File: config.mk
export PLATFORM = asap7
export DESIGN_NAME = trap_ctrl_n_flat
export DESIGN_NICKNAME = d
export VERILOG_FILES = /design/src/rtl/trap_ctrl_n_pkg.sv /design/src/rtl/trap_ctrl_n_if.sv /design/src/rtl/trap_ctrl_n_prio_enc.sv /design/src/rtl/trap_ctrl_n.sv /design/src/flat_wrapper.sv
export SDC_FILE = /design/constraint.sdc
export NUM_CORES = 1
export LEC_CHECK = 0
export BUFFER_PORTS_ARGS = -buffer_cell BUFx2_ASAP7_75t_R
export CORE_UTILIZATION = 52
export CORNER = BC
export DETAILED_ROUTE_END_ITERATION = 16
export GPL_TIMING_DRIVEN = 0
export PLACE_DENSITY = 0.91
export SYNTH_ARGS = -nofsm -noshare
export SYNTH_HDL_FRONTEND = slang
export SYNTH_SLANG_ARGS = --single-unit
File: constraint.sdc
# times in ps, capacitances in fF
create_clock -name clk -period 420 [get_ports clk]
set_clock_uncertainty 15 [all_clocks]
set_input_delay 84 -clock clk [delete_from_list [all_inputs] [get_ports clk]]
set_output_delay 84 -clock clk [all_outputs]
set_load 2 [all_outputs]
File: src/rtl/trap_ctrl_n_pkg.sv
// Shared definitions for the machine-mode trap controller: CSR addresses,
// mcause codes, mstatus bit positions and FSM state encoding.
package trap_ctrl_n_pkg;

    localparam int CSR_ADDR_W = 12;

    typedef logic [CSR_ADDR_W-1:0] csr_addr_t;
    typedef logic [4:0]            cause_code_t;

    localparam csr_addr_t CSR_MSTATUS = 12'h300;
    localparam csr_addr_t CSR_MTVEC   = 12'h305;
    localparam csr_addr_t CSR_MEPC    = 12'h341;
    localparam csr_addr_t CSR_MCAUSE  = 12'h342;
    localparam csr_addr_t CSR_MTVAL   = 12'h343;

    localparam cause_code_t CAUSE_INST_ERR = 5'd2;
    localparam cause_code_t CAUSE_EBREAK   = 5'd3;
    localparam cause_code_t CAUSE_MEM_ERR  = 5'd5;
    localparam cause_code_t CAUSE_ECALL    = 5'd11;
    localparam cause_code_t CAUSE_IRQ_SW   = 5'd3;
    localparam cause_code_t CAUSE_IRQ_TMR  = 5'd7;
    localparam int          IRQ_EXT_BASE   = 16;

    localparam int MSTATUS_MIE  = 3;
    localparam int MSTATUS_MPIE = 7;

    localparam logic [3:0] ST_IDLE = 4'd0;
    localparam logic [3:0] ST_WSTA = 4'd1;
    localparam logic [3:0] ST_WEPC = 4'd2;
    localparam logic [3:0] ST_WCAU = 4'd3;
    localparam logic [3:0] ST_WTVL = 4'd4;
    localparam logic [3:0] ST_JUMP = 4'd5;
    localparam logic [3:0] ST_MRST = 4'd6;
    localparam logic [3:0] ST_MRJP = 4'd7;
    localparam logic [3:0] ST_SWFI = 4'd8;

endpackage

File: src/rtl/trap_ctrl_n_if.sv
// CSR access bus between the trap controller (master) and the CSR file (slave).
// Read data is combinational for the address presented in the same cycle.
interface trap_ctrl_n_if #(parameter int XLEN = 32);
    import trap_ctrl_n_pkg::*;

    logic [XLEN-1:0]       csr_rdata;
    logic [XLEN-1:0]       csr_wdata;
    logic                  csr_we;
    logic [CSR_ADDR_W-1:0] csr_addr;

    modport master (input csr_rdata, output csr_wdata, output csr_we, output csr_addr);
    modport slave  (output csr_rdata, input csr_wdata, input csr_we, input csr_addr);
endinterface

File: src/rtl/trap_ctrl_n_prio_enc.sv
// Interrupt priority encoder: lowest-index external line first, then software,
// then timer. Purely combinational.
module trap_ctrl_n_prio_enc
    import trap_ctrl_n_pkg::*;
#(
    parameter int NUM_EXT_IRQ = 4
) (
    input  logic [NUM_EXT_IRQ-1:0] ext_pend,
    input  logic                   sw_pend,
    input  logic                   tmr_pend,
    output logic                   irq_any,
    output cause_code_t            irq_code,
    output logic [NUM_EXT_IRQ-1:0] ext_oh
);

    // Pick the winning interrupt; descending scan leaves the lowest index set.
    always_comb begin
        irq_any  = 1'b0;
        irq_code = 5'd0;
        ext_oh   = {NUM_EXT_IRQ{1'b0}};
        if (|ext_pend) begin
            irq_any = 1'b1;
            for (int i = NUM_EXT_IRQ - 1; i >= 0; i--) begin
                if (ext_pend[i]) begin
                    ext_oh    = {NUM_EXT_IRQ{1'b0}};
                    ext_oh[i] = 1'b1;
                    irq_code  = 5'(IRQ_EXT_BASE + i);
                end
            end
        end else if (sw_pend) begin
            irq_any  = 1'b1;
            irq_code = CAUSE_IRQ_SW;
        end else if (tmr_pend) begin
            irq_any  = 1'b1;
            irq_code = CAUSE_IRQ_TMR;
        end else begin
            irq_any  = 1'b0;
        end
    end

endmodule

File: src/rtl/trap_ctrl_n.sv
// Machine-mode trap controller: arbitrates exceptions and interrupts, sequences
// the mstatus/mepc/mcause/mtval updates, handles MRET/WFI and redirects the PC.
module trap_ctrl_n
    import trap_ctrl_n_pkg::*;
#(
    parameter int NUM_EXT_IRQ = 4,
    parameter int VECTORED_EN = 1,
    parameter int XLEN        = 32
) (
    input  logic                   clk,
    input  logic                   rst_n,
    trap_ctrl_n_if.master          csr,
    input  logic                   ecall_i,
    input  logic                   ebreak_i,
    input  logic                   inst_err_i,
    input  logic                   mem_err_i,
    input  logic                   mret_i,
    input  logic                   wfi_i,
    input  logic [NUM_EXT_IRQ-1:0] irq_ext_i,
    input  logic [NUM_EXT_IRQ-1:0] irq_ext_en_i,
    input  logic                   meie_i,
    input  logic                   mtie_i,
    input  logic                   msie_i,
    input  logic                   tcmp_irq_i,
    input  logic                   soft_irq_i,
    input  logic                   mstatus_mie_i,
    input  logic [XLEN-1:0]        pc_i,
    input  logic [XLEN-1:0]        inst_i,
    input  logic [XLEN-1:0]        mem_addr_i,
    input  logic [XLEN-1:0]        pc_n_i,
    output logic [XLEN-1:0]        pc_n_o,
    output logic                   trap_jump_o,
    output logic                   trap_busy_o,
    output logic [NUM_EXT_IRQ-1:0] irq_ack_o
);

    function automatic logic [XLEN-1:0] mstatus_enter(input logic [XLEN-1:0] v);
        logic [XLEN-1:0] r;
        r               = v;
        r[12:11]        = 2'b11;
        r[MSTATUS_MPIE] = v[MSTATUS_MIE];
        r[MSTATUS_MIE]  = 1'b0;
        return r;
    endfunction

    function automatic logic [XLEN-1:0] mstatus_leave(input logic [XLEN-1:0] v);
        logic [XLEN-1:0] r;
        r               = v;
        r[MSTATUS_MIE]  = v[MSTATUS_MPIE];
        r[MSTATUS_MPIE] = 1'b1;
        return r;
    endfunction

    logic [3:0]             state_r, state_n_s;
    cause_code_t            cause_r, cause_n_s, exc_code_s, irq_code_s;
    logic                   intr_r;
    logic [XLEN-1:0]        mtval_r, mtval_n_s, exc_tval_s, epc_r;
    logic [NUM_EXT_IRQ-1:0] ack_oh_r, ack_n_s, irq_oh_s, ext_pend_s;
    logic                   irq_any_s, irq_take_s, exc_any_s, latch_s, take_irq_s;
    logic [XLEN-1:0]        mcause_s, base_s, target_s;

    assign ext_pend_s = irq_ext_i & irq_ext_en_i & {NUM_EXT_IRQ{meie_i}};

    trap_ctrl_n_prio_enc #(.NUM_EXT_IRQ(NUM_EXT_IRQ)) u_prio (
        .ext_pend (ext_pend_s),
        .sw_pend  (soft_irq_i & msie_i),
        .tmr_pend (tcmp_irq_i & mtie_i),
        .irq_any  (irq_any_s),
        .irq_code (irq_code_s),
        .ext_oh   (irq_oh_s)
    );

    assign irq_take_s = mstatus_mie_i & irq_any_s;
    assign exc_any_s  = inst_err_i | ebreak_i | ecall_i | mem_err_i;

    // Exception cause and trap value in fixed priority order.
    always_comb begin
        exc_tval_s = {XLEN{1'b0}};
        if (inst_err_i) begin
            exc_code_s = CAUSE_INST_ERR;
            exc_tval_s = inst_i;
        end else if (ebreak_i) begin
            exc_code_s = CAUSE_EBREAK;
        end else if (ecall_i) begin
            exc_code_s = CAUSE_ECALL;
        end else if (mem_err_i) begin
            exc_code_s = CAUSE_MEM_ERR;
            exc_tval_s = mem_addr_i;
        end else begin
            exc_code_s = 5'd0;
        end
    end

    // Next-state logic; latch_s marks the single cycle the trap info is captured.
    always_comb begin
        state_n_s  = state_r;
        latch_s    = 1'b0;
        take_irq_s = 1'b0;
        case (state_r)
            ST_IDLE: begin
                if (exc_any_s) begin
                    state_n_s = ST_WSTA;
                    latch_s   = 1'b1;
                end else if (irq_take_s) begin
                    state_n_s  = ST_WSTA;
                    latch_s    = 1'b1;
                    take_irq_s = 1'b1;
                end else if (mret_i) begin
                    state_n_s = ST_MRST;
                end else if (wfi_i) begin
                    state_n_s = ST_SWFI;
                end else begin
                    state_n_s = ST_IDLE;
                end
            end
            ST_SWFI: begin
                if (exc_any_s) begin
                    state_n_s = ST_WSTA;
                    latch_s   = 1'b1;
                end else if (irq_take_s) begin
                    state_n_s  = ST_WSTA;
                    latch_s    = 1'b1;
                    take_irq_s = 1'b1;
                end else if (irq_any_s) begin
                    state_n_s = ST_IDLE;
                end else begin
                    state_n_s = ST_SWFI;
                end
            end
            ST_WSTA: state_n_s = ST_WEPC;
            ST_WEPC: state_n_s = ST_WCAU;
            ST_WCAU: state_n_s = ST_WTVL;
            ST_WTVL: state_n_s = ST_JUMP;
            ST_MRST: state_n_s = ST_MRJP;
            default: state_n_s = ST_IDLE;
        endcase
    end

    assign cause_n_s = take_irq_s ? irq_code_s : exc_code_s;
    assign mtval_n_s = take_irq_s ? {XLEN{1'b0}} : exc_tval_s;
    assign ack_n_s   = take_irq_s ? irq_oh_s : {NUM_EXT_IRQ{1'b0}};

    // State register and latched trap information.
    always_ff @(posedge clk or negedge rst_n) begin
        if (!rst_n) begin
            state_r  <= ST_IDLE;
            cause_r  <= 5'd0;
            intr_r   <= 1'b0;
            mtval_r  <= {XLEN{1'b0}};
            epc_r    <= {XLEN{1'b0}};
            ack_oh_r <= {NUM_EXT_IRQ{1'b0}};
        end else begin
            state_r <= state_n_s;
            if (latch_s) begin
                cause_r  <= cause_n_s;
                intr_r   <= take_irq_s;
                mtval_r  <= mtval_n_s;
                epc_r    <= pc_i;
                ack_oh_r <= ack_n_s;
            end
        end
    end

    always_comb begin
        mcause_s         = {XLEN{1'b0}};
        mcause_s[4:0]    = cause_r;
        mcause_s[XLEN-1] = intr_r;
    end

    assign base_s = {csr.csr_rdata[XLEN-1:2], 2'b00};

    // Vectored offset is only ever applied to interrupts.
    always_comb begin
        if ((VECTORED_EN != 0) && (csr.csr_rdata[1:0] == 2'b01) && intr_r) begin
            target_s = base_s + {{(XLEN-7){1'b0}}, cause_r, 2'b00};
        end else begin
            target_s = base_s;
        end
    end

    // CSR bus and PC redirect decoded from the current state.
    always_comb begin
        csr.csr_we    = 1'b0;
        csr.csr_addr  = 12'h000;
        csr.csr_wdata = {XLEN{1'b0}};
        trap_jump_o   = 1'b0;
        irq_ack_o     = {NUM_EXT_IRQ{1'b0}};
        pc_n_o        = pc_n_i;
        case (state_r)
            ST_WSTA: begin
                csr.csr_we    = 1'b1;
                csr.csr_addr  = CSR_MSTATUS;
                csr.csr_wdata = mstatus_enter(csr.csr_rdata);
            end
            ST_WEPC: begin
                csr.csr_we    = 1'b1;
                csr.csr_addr  = CSR_MEPC;
                csr.csr_wdata = epc_r;
            end
            ST_WCAU: begin
                csr.csr_we    = 1'b1;
                csr.csr_addr  = CSR_MCAUSE;
                csr.csr_wdata = mcause_s;
            end
            ST_WTVL: begin
                csr.csr_we    = 1'b1;
                csr.csr_addr  = CSR_MTVAL;
                csr.csr_wdata = mtval_r;
            end
            ST_JUMP: begin
                csr.csr_addr = CSR_MTVEC;
                trap_jump_o  = 1'b1;
                irq_ack_o    = ack_oh_r;
                pc_n_o       = target_s;
            end
            ST_MRST: begin
                csr.csr_we    = 1'b1;
                csr.csr_addr  = CSR_MSTATUS;
                csr.csr_wdata = mstatus_leave(csr.csr_rdata);
            end
            ST_MRJP: begin
                csr.csr_addr = CSR_MEPC;
                trap_jump_o  = 1'b1;
                pc_n_o       = {csr.csr_rdata[XLEN-1:1], 1'b0};
            end
            default: begin
                pc_n_o = pc_n_i;
            end
        endcase
    end

    // Stall whenever a sequence is running or is being started this cycle.
    always_comb begin
        if (state_r != ST_IDLE) begin
            trap_busy_o = 1'b1;
        end else begin
            trap_busy_o = exc_any_s | irq_take_s | mret_i | wfi_i;
        end
    end

endmodule

File: src/flat_wrapper.sv
// flat-port wrapper written by rule: the top's interface ports become plain ports
module trap_ctrl_n_flat import trap_ctrl_n_pkg::*;
#(
    parameter int NUM_EXT_IRQ = 4,
    parameter int VECTORED_EN = 1,
    parameter int XLEN        = 32
)
  (clk, rst_n, ecall_i, ebreak_i, inst_err_i, mem_err_i, mret_i, wfi_i, irq_ext_i, irq_ext_en_i, meie_i, mtie_i, msie_i, tcmp_irq_i, soft_irq_i, mstatus_mie_i, pc_i, inst_i, mem_addr_i, pc_n_i, pc_n_o, trap_jump_o, trap_busy_o, irq_ack_o, csr_csr_rdata, csr_csr_wdata, csr_csr_we, csr_csr_addr);
  trap_ctrl_n_if #(.XLEN(XLEN)) csr_i ();
  input  logic clk;
  input  logic rst_n;
  input  logic ecall_i;
  input  logic ebreak_i;
  input  logic inst_err_i;
  input  logic mem_err_i;
  input  logic mret_i;
  input  logic wfi_i;
  input  logic [NUM_EXT_IRQ-1:0] irq_ext_i;
  input  logic [NUM_EXT_IRQ-1:0] irq_ext_en_i;
  input  logic meie_i;
  input  logic mtie_i;
  input  logic msie_i;
  input  logic tcmp_irq_i;
  input  logic soft_irq_i;
  input  logic mstatus_mie_i;
  input  logic [XLEN-1:0] pc_i;
  input  logic [XLEN-1:0] inst_i;
  input  logic [XLEN-1:0] mem_addr_i;
  input  logic [XLEN-1:0] pc_n_i;
  output logic [XLEN-1:0] pc_n_o;
  output logic trap_jump_o;
  output logic trap_busy_o;
  output logic [NUM_EXT_IRQ-1:0] irq_ack_o;
  input wire logic [$bits(csr_i.csr_rdata)-1:0] csr_csr_rdata;
  output wire logic [$bits(csr_i.csr_wdata)-1:0] csr_csr_wdata;
  output wire logic [$bits(csr_i.csr_we)-1:0] csr_csr_we;
  output wire logic [$bits(csr_i.csr_addr)-1:0] csr_csr_addr;
  assign csr_i.csr_rdata = csr_csr_rdata;
  assign csr_csr_wdata = csr_i.csr_wdata;
  assign csr_csr_we = csr_i.csr_we;
  assign csr_csr_addr = csr_i.csr_addr;
  trap_ctrl_n #(.NUM_EXT_IRQ(NUM_EXT_IRQ), .VECTORED_EN(VECTORED_EN), .XLEN(XLEN)) u_core (.clk(clk), .rst_n(rst_n), .csr(csr_i), .ecall_i(ecall_i), .ebreak_i(ebreak_i), .inst_err_i(inst_err_i), .mem_err_i(mem_err_i), .mret_i(mret_i), .wfi_i(wfi_i), .irq_ext_i(irq_ext_i), .irq_ext_en_i(irq_ext_en_i), .meie_i(meie_i), .mtie_i(mtie_i), .msie_i(msie_i), .tcmp_irq_i(tcmp_irq_i), .soft_irq_i(soft_irq_i), .mstatus_mie_i(mstatus_mie_i), .pc_i(pc_i), .inst_i(inst_i), .mem_addr_i(mem_addr_i), .pc_n_i(pc_n_i), .pc_n_o(pc_n_o), .trap_jump_o(trap_jump_o), .trap_busy_o(trap_busy_o), .irq_ack_o(irq_ack_o));
endmodule
Yosys cells after proc, flatten, opt, wreduce, memory -nomap -nowiden
Cells that the tools add are included.
- bits in registers: 78
- bits of input ports: 182
- output and inout bits: 83
- logic and storage cells: 83
- add/sub/neg operators: 1
- equality and inequality tests: 9
- mux-type cells: 47
- bitwise operators: 11
- reductions and logical operators: 9
- operators with widths (cell ; count):
    32-bit 2-to-1 mux ; 6
    32-bit case mux with 5 select lines ; 1
    32-bit case mux with 2 select lines ; 1
    4-bit 2-to-1 mux ; 14
    10-bit case mux with 5 select lines ; 1
    5-bit 2-to-1 mux ; 9
    32-bit by 7-bit adder with 32-bit output ; 1
    4-bit case mux with 7 select lines ; 1
    4-bit by 3-bit equality test with 1-bit output, second input constant ; 4
    1-bit 2-to-1 mux ; 11
    3-bit 2-to-1 mux ; 3
    4-bit bitwise AND ; 2
    4-bit by 2-bit equality test with 1-bit output, second input constant ; 2
    2-bit OR reduction ; 4
    1-bit OR ; 6
    5-bit OR reduction ; 1
    4-bit by 1-bit equality test with 1-bit output, second input constant ; 1
    4-bit equality test, second input constant ; 1
    4-bit zero test ; 1
    4-bit nonzero test ; 1
    4-bit OR reduction ; 1
    1-bit bitwise AND ; 3
    2-bit by 1-bit equality test with 1-bit output, second input constant ; 1
    1-bit logical AND ; 1

Logic depth before layout (Yosys ltp)
Gate-level depths: netlist of the first run.
- depth in word-level cells: 9
- depth in mapped cells: 10
- depth with buffers taken out: 9

Modules after synthesis
From an unflattened synthesis of the first run, not the netlist that was laid out.
- cell total of the unflattened synthesis: 676
- area, all modules: 88.267 um2
- by module, submodules not included (module ; instances ; cells an instance ; area each (um2) ; seq. area each (um2)):
    trap_ctrl_n ; 1 ; 658 ; 86.678 ; 29.568
    trap_ctrl_n_prio_enc ; 1 ; 18 ; 1.589 ; 0.000

Least setup slack after synthesis of the first run
OpenSTA, ideal clock, no wires.
- kind: input -> output
- start point: in csr_csr_rdata[2]
- end point: out pc_n_o[17]
- arrival: 287.0 ps
- required time: 321.0 ps
- path slack: 34.0 ps
- cell stages on the path: 9
- buffers on the path: 1
- path through: NAND2x1 > FAx1 > INVx1 > AO221x1 > NAND2x1 > BUFx2 > AND4x1 > XOR2x2 > AO222x2
- word-level cells in the longest chain between the ends: 3
- ends and longest elaborated chain (what ; RTL line ; RTL):
    from (decl) ; flat_wrapper.sv:34 ; input wire logic [$bits(csr_i.csr_rdata)-1:0] csr_csr_rdata;
    32-bit by 7-bit adder with 32-bit output ; trap_ctrl_n.sv:175 ; target_s = base_s + {{(XLEN-7){1'b0}}, cause_r, 2'b00};
    32-bit 2-to-1 mux ; trap_ctrl_n.sv:174 ; if ((VECTORED_EN != 0) && (csr.csr_rdata[1:0] == 2'b01) && intr_r) begin
    32-bit case mux with 2 select lines ; trap_ctrl_n.sv:189 ; case (state_r)
    to (decl) ; flat_wrapper.sv:30 ; output logic [XLEN-1:0] pc_n_o;
Every way passes these cells.

Final worst setup path of the first run
- start point: reg u_core.cause_r[0]
- end point: out pc_n_o[17]
- word-level cells in the longest chain between the ends: 3
- ends and longest elaborated chain (what ; RTL line ; RTL):
    from (decl) ; trap_ctrl_n.sv:55 ; cause_code_t cause_r, cause_n_s, exc_code_s, irq_code_s;
    from (signal assigned) ; trap_ctrl_n.sv:155 ; cause_r <= cause_n_s;
    32-bit by 7-bit adder with 32-bit output ; trap_ctrl_n.sv:175 ;
    32-bit 2-to-1 mux ; trap_ctrl_n.sv:174 ;
    32-bit case mux with 2 select lines ; trap_ctrl_n.sv:189 ;
Every way passes these cells.

==> results.txt, run 1 <==
The number of placed instances, taps included, is 1,139. At the end of routability-driven placement, the weighted congestion stood at 0.632. Detailed placement ended at an HPWL of 2290 µm.

For this configuration, the core starts out at a cell density of 52.8%. In this run the clock root is driven by a BUFx4_ASAP7_75t_R. The total wire length came out at 2790 µm.

The number of nets at the end of the flow is roughly 1,200. The final period demand of the worst path came out at 414 ps. The via count of the first global-routing pass came to 7,972. The compound-cell area share of the yosys netlist came out at 32.0%. The overall fraction of global-route tracks in use is ~14%. The count of placed standard cells in the final layout, fillers left out came out at around 1,200. Sorting the synthesized cells by area gives the leading types as DFFASRHQNx1_ASAP7_75t_R, AO21x1_ASAP7_75t_R, AO221x1_ASAP7_75t_R. In the routed design, unresolved DRC markers number 0. Traced cell by cell, the critical path runs through INVx1 > NAND2x1 > FAx1 > INVx1 > AO221x1 > NAND2x1 > BUFx4f > AND4x1 > XOR2x2 > AO222x2 > BUFx2. The gate count of the mapped netlist is 711.

The total number of clock tree sinks is just under 80. Compared with the post-synthesis result, the final layout area differs by 28.7%. In this run the number of H-tree levels came out at 3. For hold timing, the worst endpoint is u_core.epc_r[4]. No sink is reached through more buffers than the 2 on the longest clock path. A synthesized cell averages 0.130 µm². The floorplan die height came out at ~15 µm. The signal arrival time at the worst endpoint is 315 ps. The number of antenna cells inserted is 0.

The netlist uses 50 different library cells. Summed over its instances, the top area cell type makes up 31.9% of the synthesized netlist area. For this run, the detailed router's first-pass iteration total came to 4. The commonest cells after synthesis are AO21x1_ASAP7_75t_R, INVx1_ASAP7_75t_R, DFFASRHQNx1_ASAP7_75t_R, BUFx2_ASAP7_75t_R, NOR2x1_ASAP7_75t_R.

In the finished design, the share of the clock period the worst path needs comes to 98.7%. The reg2reg setup slack is 187 ps. The max-slew headroom at the worst pin is 12.9%. The largest family of logic cells by synthesized area is compound AO/OA/AOI/OAI gates. Counting flops and latches in the post-synthesis netlist gives between 70 and 80. The number of placed I/O pins came out at 265. The largest fanout of any net on the critical path is 10. The clock-pin transition on the worst setup and hold timing paths is 21 ps. TritonCTS built the clock tree. The startpoint of the most critical hold path is pc_i[4]. The setup TNS is 0 ps. The worst ir drop on vdd is 4.66 mV.

The global-route congestion overflow total is 0. The later-pin clock latency in the skew report is approximately 48 ps. In this run the worst hold path is classified as input port to flop. The final setup violation count is 0. The slack of the critical path is 5.65 ps.

The worst setup path is launched from a flop. Once detail routing completed, the nets flagged for antenna violations numbered 0. The violation count after the first detailed-route iteration came out at around 300. The slew of the pin with the lowest slew margin is around 280 ps. The type of the setup path with the least slack is flop to output pin. The post-route cell area is 119 µm².

The simple logic cell fraction of the synthesized area is 21.9%. The cell with the largest stage delay on the worst path is DFFASRHQNx1_ASAP7_75t_R. The wire length per cell came out at 2.41 µm. The post-placement worst setup slack is -11.7 ps. The fraction of registers with async set or reset after synthesis came out at 100%. The xor/xnor share of the synthesized area came out at 1.95%. The leakage power total came out at 0.0612 µW.

In the synthesized netlist the dominant register cell turns out to be DFFASRHQNx1_ASAP7_75t_R. The number of placement rows came out at 49. The startpoint identified for the worst register-to-register timing path is u_core.state_r[1]. The number of pins with negative max-slew slack in the final report was 0.

Across all layers, the routed design uses between 8,000 and 9,000 vias. TritonCTS created 9 clock buffers. The flow ran to the end, and the final reports show no timing, DRC or antenna violations.

Derived from the worst setup path, the maximum achievable clock frequency is about 2400 MHz. The count of cells along the worst register-to-register path came out at 6. The number of endpoints with negative hold slack in the final report came to 0. The worst register-to-register path ends at u_core.cause_r[3]. The width of the chip came out at 15.4 µm. The total power is 2170 µW. The fraction of the yosys area taken by sequential cells is 31.9%. For the worst setup path, the data required time is 321 ps. The core region is 176 µm². Of the total synthesized cell area, the portion taken by full adders, half adders and majority gates is 1.01%. DFFASRHQNx1_ASAP7_75t_R takes more of the synthesized area than any other cell.

Across the run, the number of max-cap violations was 0. The power density over cell area came out at 18,200 nW/µm². Entering global routing, the biggest net connects 79 pins. Summing all placed instances gives a cell area of about 120 µm². For this run, the number of Yosys warnings is 1.

The floorplan step defined a die boundary enclosing 236 µm². The biggest cell delay along the critical path is 49 ps. The category of the worst setup path capture point is an output pin. The global-route wire length before repair is 4120 µm. The netlist area before placement is 92.7 µm². The cell depth of the worst hold path is 2. Dividing the detail-routed via count by the number of cells gives 7.63. The count of port buffers added during placement is 248.

The share of final-layout standard cells stronger than drive strength 1 came out at 42.8%.
[layout make-up]
type / instances / area [µm²]
plain buffers: 69 / 6.42
clock buffers: 12 / 1.40
clock inverters: 4 / 0.350
fillers: 926 / 56.4
inverters: 88 / 3.95
multi-input cells: 474 / 52.8
flip-flops and latches: 78 / 29.6
well taps: 98 / 2.86
tie cells: 84 / 3.67
repair buffers: 251 / 18.3
[repair_timing]
item,in CTS,in global routing
endpoints found under the setup margin,18,6
pin swaps,1,0
hold buffers,0,0
cloned,0,0
resized for setup,1,1
setup buffers,1,2
[through the flow]
step	hold WS, ps	util (%)
2_1_floorplan	30.1	-
3_3_place_gp	31.3	66.7
3_5_place_dp	31.4	66.7
4_1_cts	31.5	67.8
5_1_grt	30.4	67.9
6_report	31.5	67.9
[report_power, final]
| part | internal (µW) | leakage [µW] | total (µW) | switching [µW] |
|---|---|---|---|---|
| Clock | 86.9 | 0.00137 | 189 | 102 |
| Sequential | 474 | 0.00902 | 587 | 113 |
| Combinational | 702 | 0.0508 | 1400 | 697 |
| Total | 1260 | 0.0612 | 2170 | 912 |
[layout by cell type (no fill, tap or decap), drive strengths merged, types with 3 or more instances in the layout]
master	n
AND4	20
OA21	41
OA222	7
AO221	40
OA31	7
XNOR2	4
BUF	332
AO21	85
MAJ	4
AO32	13
NAND2	25
XOR2	7
OR4	12
INV	92
NOR2	44
OAI22	24
TIEHI	78
AND2	23
NAND3	7
AOI211	3
OR2	3
OA211	6
OAI21	6
AO222	5
AO22	11
DFFASRHQN	78
AND3	39
OR3	22
TIELO	6
AND5	10
[logic make-up after synthesis]
| kind of cell | count (synthesis) |
|---|---|
| AOI/OAI and AO/OA | 250 |
| and+or+nand+nor | 207 |
| buffers and inverters | 157 |
| DFF | 78 |
| xor gates and xnor gates | 11 |
| adders and majority gates | 6 |
| other | 2 |
[worst max-delay path by stage]
stage                 startpoint         end  slack [ps]
2_1_floorplan   csr_csr_rdata[2]  pc_n_o[17]          34
3_3_place_gp    csr_csr_rdata[2]  pc_n_o[17]         -10
3_5_place_dp    csr_csr_rdata[2]  pc_n_o[17]         -12
4_1_cts        u_core.cause_r[0]  pc_n_o[17]           3
5_1_grt        u_core.cause_r[0]  pc_n_o[13]          -1
6_report       u_core.cause_r[0]  pc_n_o[17]           6
[state kept, by name, summed over array words and instances, names as in the netlist]
register,flops
u_core.state_r,4
u_core.mtval_r,32
u_core.epc_r,32
u_core.cause_r,5
u_core.ack_oh_r,4
u_core.intr_r,1
[layer usage]
layer / global-route usage, % / up-vias / wire (µm)
M1: - / 3189 / -
M4: 3.92 / 156 / 457
M2: 31.3 / 4585 / 863
M5: 5.16 / 0 / 168
M7: 0 / - / 0
M6: 0 / 0 / 0
M3: 27.9 / 900 / 1300
[critical path, delay by kind of cell, from the launching register on]
| family | cells | cell delay [ps] |
|---|---|---|
| compound gates | 2 | 54 |
| xor+xnor | 1 | 20 |
| fa+ha+maj | 1 | 21 |
| buf+inv | 4 | 65 |
| flops | 1 | 49 |
| simple gates | 3 | 55 |
Power figures use the tool's default switching activity.
==> run 2, diff against run 1 <==
PLACE_DENSITY = 0.83   (was 0.91)
==> results.txt, run 2 (same netlist as run 1, synthesis figures left out) <==
The share of final-layout standard cells stronger than drive strength 1 is 42.8% (unchanged). The share of total power in combinational logic is 64.0% (-0.3 points). The signal arrival time at the worst endpoint came to 313 ps (-2 ps). The largest registers in the layout are u_core.epc_r (32), u_core.mtval_r (32), u_core.cause_r (5). The power spent charging and discharging nets is 915 µW (+0.38%).

The remaining antenna violation count after routing is 0 (unchanged). The largest fanout of any net on the critical path came to 10 (unchanged). The floorplan die height came out at 15.4 µm (unchanged). STA classifies the critical path endpoint as an output pin. The global-route wire length before repair is 4160 µm (+1.0%). The reported max-cap violation count is 0 (unchanged). Setup repair after global routing left no endpoint under its margin. The violation count after the first detailed-route iteration is 447 (+51%). The detailed-placement wirelength estimate is 2290 µm (about the same). The biggest cell delay along the critical path is 48 ps (about the same).

The total number of clock tree sinks came out at 78 (unchanged). The number of endpoints with negative hold slack in the final report is 0 (unchanged). The final period demand of the worst path is 412 ps (-2.10 ps). The global-route congestion overflow total came out at 0 (unchanged). The number of placed I/O pins came out at 265 (unchanged). The area of the die came out at 236 µm² (unchanged).

The later-pin clock latency in the skew report came to 48 ps (about the same). The effective utilization at floorplan is 52.8% (unchanged). The total CTS buffers came to 9 (unchanged). The worst ir drop on vdd came out at 5.60 mV (+20%). The internal power consumption was 1260 µW (about the same). The number of pins with negative max-slew slack in the final report is 0 (unchanged). The DRC violation count after routing is 0 (unchanged). The floorplan core area was 176 µm² (unchanged). The total vias in the final route was 8,728 (-1.2%). The sum of M4 wire segment lengths after detailed routing came out at 469 µm (+2.6%). The clock root buffer master is BUFx4_ASAP7_75t_R.

The number of buffers and inverters on the critical path is 4 (unchanged). The number of buffers on the longest clock path was 2 (unchanged). The length of routed M3 wiring came to 1260 µm (-2.4%).

The count of placed standard cells in the final layout, fillers left out came out at 1,158 (unchanged). The leakage power total is 0.0613 µW (+0.18%). The layout overhead on the synthesized area is 29.0%. The relative contribution of the clock network to total power came out at 9.0% (+0.3 points).

STA classifies the critical path startpoint as a flop. The number of cells in the design after placement is 1,139 (unchanged). The type of the tightest min-delay check is input port to flop. The sequential fraction of design power is 26.9% (about the same).

The wire length per cell came to 2.41 µm (+0.11%). The setup TNS is 0 ps (unchanged). The number of placement rows came out at 49 (unchanged). The clock-pin transition on the worst setup and hold timing paths came out at 22 ps (about the same). The critical path goes through INVx1 > NAND2x1 > FAx1 > INVx1 > AO221x1 > NAND2x1 > BUFx6f > AND4x1 > XOR2x2 > AO222x2 > BUFx2. The kind of cell with the highest combined delay along the critical path is buffers and inverters. The cell with the largest stage delay on the worst path is DFFASRHQNx1_ASAP7_75t_R. The total area of sequential cells came to 29.6 µm² (unchanged). The global placer's final weighted congestion came out at 0.639 (+1.1%). The final setup violation count came to 0 (unchanged).

The count of TritonRoute iterations in the first routing pass was 4 (unchanged). In the layout the commonest cells are BUFx2_ASAP7_75t_R, INVx1_ASAP7_75t_R, AO21x1_ASAP7_75t_R. The net switching share of the total power is 42.0% (+0.073 points).

The overall fraction of global-route tracks in use is 14.0% (+0.10 points). The total wire length came out at 2790 µm (+0.11%). The count of port buffers added during placement came out at 248 (unchanged). The via count of the first global-routing pass came out at 7,937 (-0.44%). The maximum number of pins on one net before global-route repair was 79 (unchanged). The width of the chip came out at 15.4 µm (unchanged). The critical path data required time came out at 321 ps (about the same). The library cell used most frequently in the layout, excluding fill and tap cells, is BUFx2_ASAP7_75t_R.

The fill cell instance count of the final layout came to 992 (+7.1%). The length of routed wiring on M2 was 883 µm (+2.3%). TritonCTS built the clock tree.

The power density over cell area is 18,200 nW/µm² (about the same). The worst setup path is of the flop to output pin kind. The total number of H-tree levels came out at 3 (unchanged).

The run finished with clean final reports. The slew of the pin with the lowest slew margin is 260 ps (-18.6 ps). The number of antenna cells inserted is 0 (unchanged). The max-slew headroom at the worst pin came to 18.7% (+5.8 points). The maximum clock frequency is 2430 MHz (+0.51%). The fraction of the cycle the final worst path needs was 98.2% (-0.50 points). The number of nets at the end of the flow came out at 1,239 (unchanged).

The per-cell via count in the routed design is 7.54 (-1.2%). The share of the core filled with cells came to 68.1% (+0.17 points). The area taken by multi-input logic gates is 52.8 µm² (unchanged).
run 2: cell type report:
cell class	instances	share of cell area, %
tap	98	2.39
buffer	69	5.39
clock buffer	11	1.11
sequential	78	24.7
inverter	88	3.30
tie	84	3.07
clock inverter	5	0.573
multi-input combinational	474	44.1
timing repair buffer	251	15.3
run 2: timing repair:
item,CTS,global route
pin swaps,1,0
setup endpoints to repair,18,7
gates resized for setup,1,2
hold buffers,0,0
setup buffers,1,2
cloned,0,0
run 2: metal layers:
metal,up-vias,track usage [%]
M3,890,27.2
M1,3188,-
M4,160,3.78
M7,-,0
M6,0,0.0829
M5,2,4.92
M2,4488,32.9
run 2: final timing paths:
check / cells past startpoint / slack [ps] / endpoint / startpoint
setup / recovery: 11 / 8 / pc_n_o[17] / u_core.cause_r[0]
hold / removal: 2 / 30 / u_core.epc_r[19] / pc_i[19]
setup reg to reg: 6 / 183 / u_core.cause_r[3] / u_core.state_r[1]
hold reg to reg: 2 / 32 / u_core.ack_oh_r[1] / u_core.ack_oh_r[1]
max in group asynchronous: 1 / 267 / u_core.epc_r[25] / rst_n
min in group asynchronous: 1 / 70 / u_core.ack_oh_r[0] / rst_n
run 2: through the flow:
stage | power, µW | cell area [µm²] | worst slack [ps] | hold WS [ps]
after floorplan | 1640 | 96.3 | 34.0 | 30.1
after CTS | 2160 | 119 | 3.10 | 30.3
after detailed placement | 1970 | 117 | -14.7 | 31.6
after global placement | 1960 | 117 | -11.6 | 31.3
final | 2180 | 120 | 7.75 | 30.2
after global routing | 2240 | 120 | 1.39 | 28.9
run 2: worst register-to-register path, stage delays in order, from the launching register on:
cell and delay, ps:
DFFASRHQNx1_ASAP7_75t_R 41, BUFx2_ASAP7_75t_R 26, AND3x1_ASAP7_75t_R 38, OAI21x1_ASAP7_75t_R 33
BUFx3_ASAP7_75t_R 31, OR4x1_ASAP7_75t_R 32, OAI21x1_ASAP7_75t_R 7
run 2: power groups by stage:
stage / Combinational, µW / Sequential (µW) / Clock, µW
floorplan: 1060 / 576 / 0
global placement: 1370 / 591 / 0
detailed placement: 1380 / 593 / 0
CTS: 1380 / 585 / 197
global route: 1450 / 592 / 204
finish: 1400 / 587 / 197
==> run 3, diff against run 2 <==
ABC_AREA = 1   (was not set)
SYNTH_HIERARCHICAL = 1   (was not set)
SYNTH_MINIMUM_KEEP_SIZE = 0   (was not set)
==> results.txt, run 3 <==
Sorting the synthesized cells by area gives the leading types as DFFASRHQNx1_ASAP7_75t_R, NOR2x1_ASAP7_75t_R, AO21x1_ASAP7_75t_R. The category of cells accounting for the largest share of critical-path delay is simple AND/OR/NAND/NOR gates. The final period demand of the worst path came out at 413 ps (+0.259 ps).

The netlist area before placement was 91.8 µm² (-1.1%). The synthesized design spends more area on one cell type than any other, namely DFFASRHQNx1_ASAP7_75t_R. The global placer's final weighted congestion came out at 0.619 (-3.1%). Setup repair after global routing could not meet its margin everywhere. The detailed-placement wirelength estimate was 2240 µm (-2.0%). The share of final-layout standard cells stronger than drive strength 1 is 37.1% (-5.8 points). The worst ir drop on vdd is 4.32 mV (-23%). The DRC violation count after routing is 0 (unchanged). The largest fanout of any net on the critical path came out at 8 (-2).

The type of the tightest min-delay check is input port to flop. The reported max-cap violation count is 0 (unchanged). In the layout the commonest cells are BUFx2_ASAP7_75t_R, NOR2x1_ASAP7_75t_R, INVx1_ASAP7_75t_R. The run finished with clean final reports. The most frequently used flop master after synthesis is DFFASRHQNx1_ASAP7_75t_R. The count of placed standard cells in the final layout, fillers left out came out at 1,194 (+3.1%).

The total wire length is 2710 µm (-2.9%). The biggest cell delay along the critical path came out at 48 ps (about the same). In the post-synthesis netlist, the cell with the most instances is NOR2x1_ASAP7_75t_R.

The floorplan die height is 15.3 µm (-0.46%). From synthesis to final layout, the design area changed by 30.3%. The startpoint identified for the worst hold timing path is pc_i[31]. The clock tree from TritonCTS is built. The via count of the first global-routing pass came out at 7,979 (+0.53%). The global-route congestion overflow total came out at 0 (unchanged).

Counting instances in the post-synthesis netlist gives the leading cell types as NOR2x1_ASAP7_75t_R, INVx1_ASAP7_75t_R, AO21x1_ASAP7_75t_R, DFFASRHQNx1_ASAP7_75t_R, AND3x1_ASAP7_75t_R. The count of TritonRoute iterations in the first routing pass came out at 4 (unchanged). The width of the chip is 15.3 µm (-0.46%). The number of nets at the end of the flow is 1,277 (+3.1%). The count of port buffers added during placement came out at 256 (+3.2%). The later-pin clock latency in the skew report is 48 ps (about the same). The top cell type's share of synthesized area came to 32.2% (+0.34 points). The number of placed I/O pins is 265 (unchanged).

The power density over cell area came out at 15,400 nW/µm² (-16%). The number of endpoints with negative hold slack in the final report came out at 0 (unchanged). The total CTS buffers is 9 (unchanged).

The fraction of the yosys area taken by sequential cells came to 32.2% (+0.34 points). The critical path data required time came to 321 ps (about the same). The number of hold-repair buffers added at the cts stage is 0 (unchanged).

The worst slack on hold paths is 30.7 ps (+0.568 ps). The share of the core filled with cells is 69.7% (+1.7 points). The maximum number of pins on one net before global-route repair was 79 (unchanged).

The category of the worst setup path capture point is an output pin. The wire length per cell came out at 2.27 µm (-5.9%). The slew of the pin with the lowest slew margin is 275 ps (+14.5 ps). The startpoint identified for the worst register-to-register timing path is u_core/state_r[0].

The fraction of registers with async set or reset after synthesis came out at 100% (unchanged). The type of the setup path with the least slack is flop to output pin. The average instance area after synthesis came to 0.125 µm² (-4.3%).

The number of buffers on the longest clock path was 2 (unchanged). The total vias in the final route came out at 8,572 (-1.8%). The most critical setup path has its startpoint at u_core/cause_r[0].

The overall fraction of global-route tracks in use is 13.9% (-0.088 points). The gate count of the mapped netlist is 735 (+3.4%). The flip-flop and latch count after synthesis came out at 78 (unchanged). Walking the worst path, the cells encountered are INVx1 > NAND2x1 > FAx1 > OAI21x1 > NOR2x1 > NAND2x1 > OAI21x1 > NAND2x2 > NOR2x2 > BUFx6f > XOR2x1 > AO21x1 > BUFx3. The remaining antenna violation count after routing came out at 0 (unchanged). The kind of start point of the critical path is a flop. The number of cells in the design after placement came to 1,169 (+2.6%). The count of cell types in the netlist came to 40 (-20%). The number of buffers and inverters on the critical path is 3 (-1).

The most common cell after layout, fill and taps aside is BUFx2_ASAP7_75t_R. The violation count after the first detailed-route iteration is 312 (-30%). The floorplan core area came to 171 µm² (-2.4%). The global-route wire length before repair came out at 4060 µm (-2.5%). The maximum clock frequency came out at 2420 MHz (about the same).

The per-cell via count in the routed design came to 7.18 (-4.7%). The total number of clock tree sinks came out at 78 (unchanged). The number of pins with negative max-slew slack in the final report came out at 0 (unchanged). The number of placement rows is 48 (-2.0%). The post-route cell area is 120 µm² (about the same). The max-slew headroom at the worst pin came out at 14.2% (-4.5 points). The leakage power total is 0.0606 µW (-1.2%).

The area of the die is 234 µm² (-0.91%). The total number of H-tree levels came out at 3 (unchanged). The final setup violation count came out at 0 (unchanged). The signal arrival time at the worst endpoint came out at 314 ps (about the same).

The fraction of the cycle the final worst path needs was 98.2% (about the same). The clock-pin transition on the worst setup and hold timing paths is 19 ps (-2 ps). The clock root buffer master is BUFx4_ASAP7_75t_R.

The number of warnings reported in the yosys synthesis log is 34 (+33). The largest registers in the layout are u_core/epc_r (32), u_core/mtval_r (32), u_core/cause_r (5). The effective utilization at floorplan was 53.5% (+0.75 points). The number of antenna cells inserted is 0 (unchanged). The placed cell area came out at 117 µm² (-0.39%).

The cell with the largest stage delay on the worst path is DFFASRHQNx1_ASAP7_75t_R.
[run 3: cell count changes after synthesis, sizes merged, moves of 15 or more]
cell and change:
OAI21 +22, OR3 -19, AO32 +21, AND3 +16, AOI22 +17, NOR2 +52, OA21 -32, OAI22 -18
AND4 -15
[run 3: stage by stage]
step                      TNS, ps  setup slack (ps)  power, µW
after floorplan                 0              56.6       1330
after global placement          0              8.50       1630
after detailed placement        0              6.62       1640
after CTS                       0              2.08       1830
after global routing        -28.4             -6.45       1900
final                           0              7.49       1840
[run 3: area by class of cell]
type                            instances  area (µm²)
Fill cell                            1017        51.9
Tie cell                               85        3.72
Tap cell                               96        2.80
Clock buffer                           11        1.33
Timing Repair Buffer                  265        19.6
Sequential cell                        78        29.6
Clock inverter                          5       0.379
Inverter                               96        4.32
Buffer                                 58        4.46
Multi-Input combinational cell        500        53.3
[run 3: worst paths after layout]
path | to | slack (ps) | depth (start not counted)
hold reg to reg | u_core/ack_oh_r[0] | 32 | 2
setup reg to reg | u_core/mtval_r[27] | 184 | 7
setup / recovery | pc_n_o[15] | 7 | 13
max in group asynchronous | u_core/epc_r[22] | 262 | 1
hold / removal | u_core/epc_r[31] | 31 | 2
min in group asynchronous | u_core/epc_r[2] | 69 | 1
[run 3: cell families after synthesis]
family / after synthesis / synth area share, %
simple gates: 241 / 24.9
compound gates: 240 / 29.7
buf+inv: 154 / 9.57
flops: 78 / 32.2
xor+xnor: 17 / 3.02
other cells: 3 / 0.143
fa+ha+maj: 2 / 0.445
[run 3: what timing repair did]
item	CTS	global route
pin swaps	1	7
endpoints found under the setup margin	13	12
gates resized for setup	0	8
setup buffers	3	6
[run 3: where the power goes]
part	total (µW)	leakage [µW]	internal (µW)	switching, µW
Clock	187	0.00133	84.2	103
Combinational	1140	0.0506	526	615
Sequential	512	0.00867	422	90.8
Total	1840	0.0606	1030	808
[run 3: per-layer routing]
| layer | wire [µm] | track usage, % |
|---|---|---|
| M2 | 861 | 30.3 |
| M3 | 1200 | 26.4 |
| M4 | 456 | 6.39 |
| M5 | 187 | 5.70 |
| M6 | 0 | 0 |
| M7 | 0 | 0 |
